**config.mk**
```make
export PLATFORM = asap7
export DESIGN_NAME = player_motion
export DESIGN_NICKNAME = d
export VERILOG_FILES = /design/src/rtl/game_pkg.sv /design/src/rtl/player_motion_bar_land_check.sv /design/src/rtl/player_motion.sv
export SDC_FILE = /design/constraint.sdc
export NUM_CORES = 1
export LEC_CHECK = 0
export BUFFER_PORTS_ARGS = -buffer_cell BUFx4_ASAP7_75t_R
export CORE_MARGIN = 0.5
export CORE_UTILIZATION = 30
export CORNER = TC
export DETAILED_ROUTE_END_ITERATION = 16
export PLACE_DENSITY = 0.59
export SLEW_MARGIN = 40
export SYNTH_ARGS = -nofsm -noshare
export SYNTH_HDL_FRONTEND = slang
export SYNTH_SLANG_ARGS = --single-unit
```
**constraint.sdc**
```tcl
# times in ps, capacitances in fF
create_clock -name clk -period 583 [get_ports clk]
set_clock_uncertainty 5 [all_clocks]
set_input_delay 58.3 -clock clk [delete_from_list [all_inputs] [get_ports clk]]
set_output_delay 58.3 -clock clk [all_outputs]
set_load 1 [all_outputs]
```
**src/rtl/game_pkg.sv**
```systemverilog
// Shared constants for the platformer: screen and player geometry,
// motion tuning, player FSM encoding and the bar-table field helper.
package game_pkg;

  localparam logic [9:0] SCR_W   = 10'd640;
  localparam logic [9:0] SCR_H   = 10'd480;
  localparam logic [9:0] PW      = 10'd16;
  localparam logic [9:0] PH      = 10'd24;
  localparam logic [9:0] SPEED_X = 10'd2;
  localparam logic [9:0] SPAWN_X = 10'd120;
  localparam logic [9:0] SPAWN_Y = 10'd300;
  localparam logic [9:0] X_MAX   = SCR_W - PW;
  localparam logic [9:0] Y_MAX   = SCR_H - PH;

  localparam logic signed [6:0] JUMP_V   = 7'sd10;
  localparam logic signed [6:0] MAX_FALL = 7'sd8;

  localparam logic [1:0] S_IDLE   = 2'd0;
  localparam logic [1:0] S_MOVE   = 2'd1;
  localparam logic [1:0] S_COLL   = 2'd2;
  localparam logic [1:0] S_COMMIT = 2'd3;

  // Bars are packed {bar4,bar3,bar2,bar1}, 10 bits each.
  function automatic logic [9:0] bar_field(
    input logic [39:0] v,
    input logic [1:0]  i
  );
    logic [9:0] f;
    unique case (i)
      2'd0:    f = v[9:0];
      2'd1:    f = v[19:10];
      2'd2:    f = v[29:20];
      default: f = v[39:30];
    endcase
    return f;
  endfunction

endpackage

```
**src/rtl/player_motion_bar_land_check.sv**
```systemverilog
// One-way platform landing test for a single bar.
// In: bar h_m/h_e/v_m, new x, old y, new y, new vy. Out: hit, land_y.
module bar_land_check
  import game_pkg::*;
(
  input  logic [9:0]         h_m,
  input  logic [9:0]         h_e,
  input  logic [9:0]         v_m,
  input  logic [9:0]         nx,
  input  logic [9:0]         y,
  input  logic signed [10:0] ny,
  input  logic signed [6:0]  nvy,
  output logic               hit,
  output logic signed [10:0] land_y
);

  logic [10:0]        nx_r;
  logic [10:0]        old_feet;
  logic signed [11:0] new_feet;
  logic signed [11:0] top;

  always_comb begin
    nx_r     = {1'b0, nx} + {1'b0, PW};
    old_feet = {1'b0, y} + {1'b0, PH};
    new_feet = $signed({ny[10], ny}) + $signed({2'b00, PH});
    top      = $signed({2'b00, v_m});
    // Feet must cross the bar top on a non-rising frame.
    hit = !nvy[6]
       && (nx_r > {1'b0, h_m})
       && (nx < h_e)
       && (old_feet <= {1'b0, v_m})
       && (new_feet >= top);
    land_y = $signed({1'b0, v_m}) - $signed({1'b0, PH});
  end

endmodule

```
**src/rtl/player_motion.sv**
```systemverilog
// Per-frame player physics: move, gravity/jump, 4-bar landing, commit.
// In: clk, reset, frame_tick, stage_load, buttons, bar table. Out: pos, status.
module player_motion
  import game_pkg::*;
(
  input  logic        clk,
  input  logic        reset,
  input  logic        frame_tick,
  input  logic        stage_load,
  input  logic        btn_left,
  input  logic        btn_right,
  input  logic        btn_jump,
  input  logic [39:0] bars_h_m,
  input  logic [39:0] bars_h_e,
  input  logic [39:0] bars_v_m,
  input  logic [39:0] bars_v_e,
  output logic [9:0]  player_x,
  output logic [9:0]  player_y,
  output logic        on_ground,
  output logic        busy,
  output logic        update_done
);

  logic [1:0]         state_q, state_d;
  logic [1:0]         idx_q, idx_d;
  logic [9:0]         x_q, x_d, y_q, y_d, nx_q, nx_d;
  logic signed [6:0]  vy_q, vy_d, nvy_q, nvy_d;
  logic signed [10:0] ny_q, ny_d, cand_q, cand_d;
  logic               og_q, og_d, gnd_q, gnd_d;
  logic               busy_q, busy_d, done_q, done_d;

  logic [9:0]         mv_x;
  logic signed [6:0]  mv_vy;
  logic signed [10:0] mv_y;
  logic               hit;
  logic signed [10:0] land_y;
  logic               unused_v_e;

  assign unused_v_e = ^bars_v_e;

  bar_land_check u_land (
    .h_m    (bar_field(bars_h_m, idx_q)),
    .h_e    (bar_field(bars_h_e, idx_q)),
    .v_m    (bar_field(bars_v_m, idx_q)),
    .nx     (nx_q),
    .y      (y_q),
    .ny     (ny_q),
    .nvy    (nvy_q),
    .hit    (hit),
    .land_y (land_y)
  );

  always_comb begin
    mv_x = x_q;
    if (btn_left && !btn_right)
      mv_x = (x_q < SPEED_X) ? 10'd0 : x_q - SPEED_X;
    else if (btn_right && !btn_left)
      mv_x = (x_q > X_MAX - SPEED_X) ? X_MAX : x_q + SPEED_X;

    if (og_q && btn_jump)
      mv_vy = -JUMP_V;
    else if (vy_q >= MAX_FALL)
      mv_vy = MAX_FALL;
    else
      mv_vy = vy_q + 7'sd1;

    mv_y = $signed({1'b0, y_q}) + $signed({{4{mv_vy[6]}}, mv_vy});
  end

  always_comb begin
    state_d = state_q;
    idx_d   = idx_q;
    x_d     = x_q;
    y_d     = y_q;
    vy_d    = vy_q;
    og_d    = og_q;
    nx_d    = nx_q;
    ny_d    = ny_q;
    nvy_d   = nvy_q;
    cand_d  = cand_q;
    gnd_d   = gnd_q;
    busy_d  = busy_q;
    done_d  = 1'b0;

    // Respawn has priority everywhere and aborts any update.
    if (stage_load) begin
      state_d = S_IDLE;
      x_d     = SPAWN_X;
      y_d     = SPAWN_Y;
      vy_d    = '0;
      og_d    = 1'b0;
      busy_d  = 1'b0;
    end else begin
      unique case (state_q)
        S_IDLE: begin
          if (frame_tick) begin
            state_d = S_MOVE;
            busy_d  = 1'b1;
          end
        end
        S_MOVE: begin
          nx_d  = mv_x;
          nvy_d = mv_vy;
          ny_d  = mv_y;
          gnd_d = 1'b0;
          if (mv_y[10]) begin
            ny_d  = '0;
            nvy_d = '0;
          end else if (mv_y > $signed({1'b0, Y_MAX})) begin
            ny_d  = $signed({1'b0, Y_MAX});
            gnd_d = 1'b1;
          end
          cand_d  = ny_d;
          idx_d   = 2'd0;
          state_d = S_COLL;
        end
        S_COLL: begin
          if (hit) begin
            if (land_y < cand_q)
              cand_d = land_y;
            gnd_d = 1'b1;
            nvy_d = '0;
          end
          idx_d = idx_q + 2'd1;
          if (idx_q == 2'd3)
            state_d = S_COMMIT;
        end
        default: begin
          x_d     = nx_q;
          y_d     = cand_q[9:0];
          vy_d    = nvy_q;
          og_d    = gnd_q;
          done_d  = 1'b1;
          busy_d  = 1'b0;
          state_d = S_IDLE;
        end
      endcase
    end
  end

  always_ff @(posedge clk) begin
    if (reset) begin
      state_q <= S_IDLE;
      idx_q   <= '0;
      x_q     <= SPAWN_X;
      y_q     <= SPAWN_Y;
      vy_q    <= '0;
      og_q    <= 1'b0;
      nx_q    <= '0;
      ny_q    <= '0;
      nvy_q   <= '0;
      cand_q  <= '0;
      gnd_q   <= 1'b0;
      busy_q  <= 1'b0;
      done_q  <= 1'b0;
    end else begin
      state_q <= state_d;
      idx_q   <= idx_d;
      x_q     <= x_d;
      y_q     <= y_d;
      vy_q    <= vy_d;
      og_q    <= og_d;
      nx_q    <= nx_d;
      ny_q    <= ny_d;
      nvy_q   <= nvy_d;
      cand_q  <= cand_d;
      gnd_q   <= gnd_d;
      busy_q  <= busy_d;
      done_q  <= done_d;
    end
  end

  assign player_x    = x_q;
  assign player_y    = y_q;
  assign on_ground   = og_q;
  assign busy        = busy_q;
  assign update_done = done_q;

endmodule

```
==> flow_summary.yaml, run 1 <==
status:
  status: "completed"
final_layout:
  area_growth_pct: 18.46
  layout_common_cells: "158 x BUFx4, 107 x INVx1, 99 x NAND2x1"
  num_antenna_cells: 0
  final_common_cell: "BUFx4"
  fillerInstances: 1769
  drive_above_1_share: 0.4525
  final_area_um2: 126.8
  nets: 1251
global_route:
  grt_usage: 0.08299
  grt_pass1_vias: 8532
  grt_start_max_net_pins: 37
  grt_pass1_wl_um: 4167
  overflow: 0
power:
  cellPowerDensity_nw_per_um2: 2838
  finalPower_uw: 359.7
  p_leak_uw: 0.1286
  ir_drop_mv: 1.448
place:
  place_congestion: 0.5536
  dpl_cell_area_um2: 124.6
  io_buffers: 149
  hpwl_um: 2157
clocking:
  clkTransAtPathRegs_ps: 24
  cts_hold_buf: 0
  cts_buffers: 9
  cts_root_buf: "BUFx4"
  max-clock-path-buffers: 2
  cts.sinks: 72
  htree_levels: 3
  clk_latency_ps: 65
  cts_tree: "built"
sta:
  setup_viol: 0
  tightest_slew_ps: 168.8
  rsz0062_at_grt: "no"
  fin_crit_sh: 0.9615
  tns_ps: 0
  hold_viol: 0
  relSlewSlack: 0.4723
  drv_slew: 0
  min_period_ps: 560.6
  fmax_mhz: 1784
  hold_slack_ps: 27.65
synthesis:
  syn-num-nets: 1117
  synth_area_um2: 107.0
  ys_seq_area_frac: 0.1962
  yosys_warnings: 1
  synth_largest_area_cell: "DFFHQNx1"
  synth_top_cell_area_share: 0.1962
  synth.area.top_cells: "DFFHQNx1 20%, OA211x2 10%, NAND2x1 8.2%"
  synthCells: 947
  ys_types: 45
  synth_seq_cells: 72
  syn_avg_cell_area_um2: 0.1130
setup_path:
  cp_data_arrival_time_ps: 614
  cp_data_required_time_ps: 637
  r2r_setup_slack_ps: 22
  worstPathMaxFanout: 5
  r2r_start: "vy_q[4]"
  cp-endpoint: "cand_q[0]"
  r2r_end: "cand_q[0]"
  startpoint: "vy_q[4]"
  path_class: "reg2reg"
  rr_worst_depth: 16
  cp-start-kind: "flop"
  endpoint_kind: "flop"
detailed_routing:
  route.vias.total: 9170
  detail_route.iter0.violations: 217
  drt_drc_violations_left: 0
  routed_wirelength_um: 2706
  routedWlPerCell_um: 2.213
  viasPerCell: 7.498
  ant_nets: 0
  dr.pass1.iters: 4
floorplanning:
  die_x_um: 19.89
  io_pins: 190
  dieArea_um2: 395.4
  core_area_um2: 350.1
  die_y_um: 19.89
  start_util: 0.3056
  rows: 69
worst_hold_path:
  worstHoldPathType: "in2reg"
run:
  maxCapViolations: 0
==> routing by layer <==
layer / vias up / part of all wire / global-route usage / routed length [um]
M1: 3606 / - / - / -
M2: 4967 / 0.39 / 0.1897 / 1046
M3: 484 / 0.50 / 0.1727 / 1354
M4: 113 / 0.074 / 0.01643 / 200
M5: 0 / 0.039 / 0.02248 / 105
M6: 0 / 0 / 0 / 0
M7: - / 0 / 0 / 0
==> stage by stage <==
step | utilization | cells | setup slack (ps)
3_3_place_gp | 0.3547 | 1203 | 11.83
3_5_place_dp | 0.3559 | 1206 | 8.313
5_1_grt | 0.3621 | 1223 | 5.928
6_report | 0.3621 | 1223 | 22.42
4_1_cts | 0.3614 | 1221 | 13.38
2_1_floorplan | - | 947 | 8.366
==> worst max-delay path, cell delays in order, from the launching register on <==
cell	delay [ps]
DFFHQNx1	67
NAND3x1	29
AND2x2	32
OA21x2	30
FAx1	24
INVx1	20
FAx1	33
OR3x1	36
OA211x2	39
OAI22x1	20
AND2x2	28
XNOR2x2	35
AO21x1	26
OA31x2	32
AO32x1	34
OR3x1	29
OA211x2	35
==> layout make-up <==
cell class / count / area [um^2] / area share
tap: 138 / 4.024 / 0.03175
multi-input combinational: 701 / 75.99 / 0.5995
sequential: 72 / 21.01 / 0.1657
inverter: 109 / 4.811 / 0.03796
clock buffer: 12 / 1.677 / 0.01323
clock inverter: 3 / 0.2479 / 0.001955
timing repair buffer: 188 / 19.00 / 0.1499
==> power by group <==
group / switching [uW] / internal (uW) / total [uW]
combinational: 39.6 / 55.3 / 94.9
sequential: 3.17 / 148 / 152
clock: 55.7 / 57.5 / 113
total: 98.4 / 261 / 360
==> synth_stat cells <==
cell type,count
OA22x2,5
AOI22x1,4
AND5x1,1
AO221x1,11
OA31x2,3
NAND2x1,100
XNOR2x2,27
NOR3x1,2
AND4x1,12
INVx1,108
OA21x2,29
AOI21x1,23
OR4x1,11
AOI221x1,4
MAJx2,6
AO32x1,14
BUFx2,46
AND2x2,66
OA211x2,96
XNOR2x1,3
OA221x2,2
OA222x2,2
BUFx4f,3
XOR2x2,5
FAx1,3
INVx3,1
OR3x1,45
NOR2x1,41
OA33x2,1
OAI22x1,6
AND3x1,19
AO21x1,73
OR5x1,5
AO22x1,11
NOR2x2,2
DFFHQNx1,72
AO21x2,1
NAND3x1,3
BUFx6f,3
BUFx3,13
AOI211x1,9
OR2x2,28
AO211x2,9
OAI21x1,17
AO33x2,2
==> sequential cells by signal, indices dropped and copies added (netlist names), 2 cells and up <==
register / flops
cand_q: 11
nx_q: 10
player_x: 10
player_y: 10
ny_q: 9
nvy_q: 7
vy_q: 7
idx_q: 2
state_q: 2
==> kinds of logic (layout without fill, tap and decap cells) <==
group                      count (synthesis)  after routing  share of synthesized area
xor gates and xnor gates                  35             35                    0.05287
and+or+nand+nor                          335            335                     0.2831
DFF                                       72             72                     0.1962
buffers and inverters                    174            312                    0.09415
AOI/OAI and AO/OA                        322            322                     0.3605
adders and majority gates                  9              9                    0.01308
==> worst min path at each step <==
stage             from       end  depth (start not counted)
5_1_grt          reset   ny_q[8]                          2
4_1_cts          reset  nvy_q[6]                          2
2_1_floorplan  ny_q[1]   ny_q[1]                          2
3_5_place_dp   ny_q[1]   ny_q[1]                          2
3_3_place_gp   ny_q[1]   ny_q[1]                          2
6_report         reset   ny_q[8]                          2
==> timing repair <==
item / in CTS / in global routing
setup buffers: 0 / 2
endpoints found under the setup margin: 0 / 8
gates resized for setup: 0 / 1
Note: power is estimated with default switching activity, not from simulation.
==> run 2, diff against run 1 <==
--- a/config.mk
+++ b/config.mk
@@ -7,10 +7,10 @@
 export LEC_CHECK = 0
 export BUFFER_PORTS_ARGS = -buffer_cell BUFx4_ASAP7_75t_R
 export CORE_MARGIN = 0.5
-export CORE_UTILIZATION = 30
+export CORE_UTILIZATION = 24
 export CORNER = TC
 export DETAILED_ROUTE_END_ITERATION = 16
-export PLACE_DENSITY = 0.59
+export PLACE_DENSITY = 0.51
 export SLEW_MARGIN = 40
 export SYNTH_ARGS = -nofsm -noshare
 export SYNTH_HDL_FRONTEND = slang
==> run 2 against run 1 <==
Setup slack worse by 0.73 ps. Non-clock buffer count down 1. Clock power up 28%. Combinational power about the same. Clock-buffer cell count up 1. Total power up 8.9%. Sequential power about the same. Critical path depth unchanged. Via count down 1.3%.
==> flow_summary.yaml, run 2 (synthesized netlist as in run 1, its figures left out) <==
status:
  status: "completed"
worst_hold_path:
  hold_start: "reset"
  worstHoldPathType: "in2reg"
global_route:
  overflow: 0
  grt_start_max_net_pins: 47
  grt_usage: 0.07001
  grt_pass1_wl_um: 4335
  grt_pass1_vias: 8168
setup_path:
  cp-start-kind: "flop"
  path_buf_inv: 1
  worstPathMaxFanout: 5
  path_class: "reg2reg"
  cp_data_arrival_time_ps: 620
  crit_family: "compound AO/OA/AOI/OAI gates"
  r2r_start: "vy_q[3]"
  slowest_delay_ps: 71
  slowest_stage: "DFFHQNx1"
  cp_data_required_time_ps: 642
  startpoint: "vy_q[3]"
  worstPathCellList: "NAND3x1, AND2x2, OA21x2, FAx1, INVx1, FAx1, OR3x1, OA211x2, OAI22x1, AND2x2, XNOR2x2, AO21x1, OA31x2, AO32x1, OR3x1, OA211x2"
  endpoint_kind: "flop"
detailed_routing:
  route.vias.total: 9051
  routed_wirelength_um: 2856
  detail_route.iter0.violations: 190
  viasPerCell: 7.293
  ant_nets: 0
  drt_drc_violations_left: 0
  dr.pass1.iters: 4
  routedWlPerCell_um: 2.301
floorplanning:
  die_y_um: 22.12
  core_area_um2: 443.5
  io_pins: 190
  start_util: 0.2413
  rows: 78
  dieArea_um2: 489.1
  die_x_um: 22.12
place:
  io_buffers: 149
  hpwl_um: 2277
  place_congestion: 0.5572
  dpl_cell_area_um2: 125.1
sta:
  tightest_slew_ps: 150.8
  fmax_mhz: 1782
  min_period_ps: 561.3
  fin_crit_sh: 0.9628
  setup_viol: 0
  rsz0062_at_grt: "no"
  tns_ps: 0
  relSlewSlack: 0.5286
  hold_viol: 0
  drv_slew: 0
clocking:
  htree_levels: 3
  max-clock-path-buffers: 2
  clk_latency_ps: 67
  cts_tree: "built"
  cts_root_buf: "BUFx4"
  cts.sinks: 72
  clkTransAtPathRegs_ps: 27
  ctsResizeCount: 0
  cts_buffers: 9
final_layout:
  area_growth_pct: 19.46
  layout_common_cells: "158 x BUFx4, 107 x INVx1, 100 x NAND2x1"
  final_common_cell: "BUFx4"
  nets: 1250
  drive_above_1_share: 0.4516
  num_antenna_cells: 0
  largest_register_ffs: 11
  final_area_um2: 127.8
  top_register: "cand_q"
power:
  p_leak_uw: 0.1294
  cellPowerDensity_nw_per_um2: 3064
  ir_drop_mv: 1.187
run:
  maxCapViolations: 0
-- run 2: path summary, 6_finish.rpt --
check / end / slack, ps / depth (start not counted)
hold / removal: nvy_q[0] / 27 / 2
setup / recovery: cand_q[0] / 22 / 16
setup reg to reg: cand_q[0] / 22 / 16
hold reg to reg: ny_q[1] / 63 / 2
-- run 2: report_power, final --
group / switching (uW) / internal [uW]
logic: 39.8 / 55.2
clock network: 60.4 / 84.5
registers: 3.28 / 148
total: 103 / 288
-- run 2: cell type report --
class                           count  area [um^2]
Fill cell                        2115        315.7
Sequential cell                    72        21.01
Inverter                          109        4.811
Clock inverter                      3       0.2624
Multi-Input combinational cell    701        75.93
Timing Repair Buffer              187        18.91
Clock buffer                       13        2.347
Tap cell                          156        4.549
-- run 2: metal layers --
| metal | routed length (um) | share of wire | GRT usage | vias up |
|---|---|---|---|---|
| M1 | - | - | - | 3608 |
| M2 | 1248 | 0.44 | 0.1747 | 4835 |
| M3 | 1293 | 0.45 | 0.1308 | 515 |
| M4 | 250 | 0.088 | 0.02193 | 93 |
| M5 | 64 | 0.022 | 0.01516 | 0 |
| M6 | 0 | 0 | 0 | 0 |
| M7 | 0 | 0 | 0 | - |
-- run 2: through the flow --
| stage | hold WS (ps) | setup WS, ps | cells | power [uW] | util |
|---|---|---|---|---|---|
| finish | 27.49 | 21.69 | 1241 | 391.6 | 0.2882 |
| global route | 23.56 | 5.515 | 1241 | 403.1 | 0.2882 |
| CTS | 24.77 | 21.72 | 1240 | 393.6 | 0.2880 |
| detailed placement | 62.77 | 20.17 | 1224 | 253.3 | 0.2821 |
| global placement | 63.50 | 21.98 | 1221 | 252.3 | 0.2812 |
| floorplan | 59.90 | 8.366 | 947 | 222.1 | - |
-- run 2: repair_timing --
item,4_1_cts,5_1_grt
endpoints found under the setup margin,0,1
hold buffers,0,0
hold endpoints to repair,0,0
setup buffers,0,1
-- run 2: worst register-to-register path, stage by stage, from the launching register on --
cell and delay (ps):
DFFHQNx1 71, NAND3x1 29, AND2x2 28, OA21x2 28, FAx1 25, INVx1 22
FAx1 35, OR3x1 36, OA211x2 40, OAI22x1 20, AND2x2 28, XNOR2x2 35
AO21x1 25, OA31x2 31, AO32x1 35, OR3x1 29, OA211x2 36
==> run 3, diff against run 2 <==
--- a/config.mk
+++ b/config.mk
@@ -10,6 +10,7 @@
 export CORE_UTILIZATION = 24
 export CORNER = TC
 export DETAILED_ROUTE_END_ITERATION = 16
+export MAX_ROUTING_LAYER = M5
 export PLACE_DENSITY = 0.51
 export SLEW_MARGIN = 40
 export SYNTH_ARGS = -nofsm -noshare
==> constraint.sdc (replaced) <==
# times in ps, capacitances in fF
create_clock -name clk -period 470 [get_ports clk]
set_clock_uncertainty 5 [all_clocks]
set_input_delay 47 -clock clk [delete_from_list [all_inputs] [get_ports clk]]
set_output_delay 47 -clock clk [all_outputs]
set_load 1 [all_outputs]
==> run 3 against run 2 <==
The run now ends with negative setup slack unresolved. Setup slack lost 91 ps. Sequential share of layout area decreased by 1.4 points. Clock power hardly changed. Non-clock buffer count is 125 higher. Total power increased by 19%. Largest power group unchanged.
==> flow_summary.yaml, run 3 (synthesized netlist as in run 1, its figures left out) <==
sta:
  fin_crit_sh: 1.147
  tightest_slew_ps: 147.7
  worst_slack_ps: -69.15
  hold_viol: 0
  rsz0062_at_grt: "yes"
  drv_slew: 0
  min_period_ps: 539.2
  fmax_mhz: 1855
  relSlewSlack: 0.5385
  setup_viol: 27
  hold_slack_ps: 14.30
final_layout:
  drive_above_1_share: 0.5128
  final_common_cell: "BUFx4"
  top_register: "cand_q"
  area_growth_pct: 30.77
  fin_util: 0.3155
  final-seq-area_um2: 21.01
  final_cells: 1367
  num_antenna_cells: 0
  fillerInstances: 2147
  layout_common_cells: "160 x BUFx4, 141 x BUFx3, 107 x INVx1"
  largest_register_ffs: 11
  multi_input_comb_area_um2: 76.49
  nets: 1376
  final_area_um2: 139.9
detailed_routing:
  routedWlPerCell_um: 2.206
  route.vias.total: 9599
  dr.pass1.iters: 4
  ant_nets: 0
  viasPerCell: 7.022
  detail_route.iter0.violations: 207
  routed_wirelength_um: 3016
  drt_drc_violations_left: 0
setup_path:
  worstPathMaxFanout: 5
  r2r_setup_slack_ps: -69
  path_class: "reg2reg"
  cp-start-kind: "flop"
  endpoint_kind: "flop"
  r2r_end: "cand_q[5]"
  cp_data_required_time_ps: 525
  rr_worst_depth: 16
  cp-endpoint: "cand_q[5]"
  cp_data_arrival_time_ps: 594
  startpoint: "vy_q[5]"
  r2r_start: "vy_q[5]"
clocking:
  clk_latency_ps: 65
  htree_levels: 3
  cts_buffers: 9
  cts_root_buf: "BUFx4"
  max-clock-path-buffers: 2
  clkTransAtPathRegs_ps: 24
  cts.sinks: 72
  cts_hold_buf: 0
  cts_tree: "built"
floorplanning:
  core_area_um2: 443.5
  io_pins: 190
  start_util: 0.2413
  die_x_um: 22.12
  die_y_um: 22.12
  dieArea_um2: 489.1
  rows: 78
global_route:
  grt_pass1_vias: 8969
  grt_usage: 0.09613
  overflow: 0
  grt_start_max_net_pins: 32
  grt_pass1_wl_um: 4595
power:
  ir_drop_mv: 1.288
  cellPowerDensity_nw_per_um2: 3341
  p_leak_uw: 0.1557
place:
  hpwl_um: 2414
  placed_cells: 1333
  place_congestion: 0.6131
  io_buffers: 149
  dpl_cell_area_um2: 135.2
status:
  violations: "negative setup slack"
  status: "finished with violations"
worst_hold_path:
  worstHoldPathType: "in2reg"
  hold_start: "reset"
run:
  maxCapViolations: 0
==> run 3: layer usage <==
layer | global-route usage | vias up | routed length, um
M1 | - | 3859 | -
M2 | 0.1910 | 5163 | 1366
M3 | 0.1414 | 471 | 1369
M4 | 0.01121 | 106 | 183
M5 | 0.01674 | 0 | 96
M6 | - | 0 | 0
M7 | - | - | 0
==> run 3: cell type report <==
cell class                 instances  area share
inverter                         109     0.03439
clock buffer                      16     0.01469
multi-input combinational        702      0.5466
sequential                        72      0.1502
tap                              156     0.03251
timing repair buffer             312      0.2216
==> run 3: what timing repair did <==
action,CTS,global route
gates resized for setup,18,3
cloned,3,2
setup endpoints to repair,28,28
pin swaps,36,13
setup buffers,12,2
endpoints found under the hold margin,0,0
==> run 3: worst min path at each step <==
| stage | end | cells after the start |
|---|---|---|
| floorplan | cand_q[8] | 2 |
| global placement | nvy_q[1] | 3 |
| detailed placement | ny_q[1] | 2 |
| CTS | nvy_q[2] | 2 |
| global route | nvy_q[2] | 2 |
| finish | nvy_q[2] | 2 |
==> run 3: where the power goes <==
group | internal, uW | leakage, uW | switching (uW) | total [uW]
Sequential | 184 | 0.0158 | 3.47 | 188
Combinational | 79.6 | 0.137 | 53.4 | 133
Clock | 80.0 | 0.00264 | 66.6 | 147
Total | 344 | 0.156 | 123 | 467
==> run 3: worst max-delay path: stages, from the launching register on <==
cell      delay, ps
DFFHQNx1         64
AND3x1           26
OA211x2          38
NAND2x2          15
FAx1             24
INVx1            21
FAx1             31
OR3x1            36
OA211x2          42
NOR2x1           12
OA21x2           26
XNOR2x2          38
XNOR2x2          29
OA31x2           30
AO32x1           32
OR3x1            28
OA211x2          35
==> run 3: through the flow <==
step	TNS [ps]	power, uW	setup WS [ps]
after floorplan	-1657	276.1	-85.01
after global placement	-1272	326.8	-74.35
after detailed placement	-1293	327.2	-75.48
after CTS	-1207	470.0	-68.01
after global routing	-1650	481.5	-84.07
final	-1216	467.4	-69.15
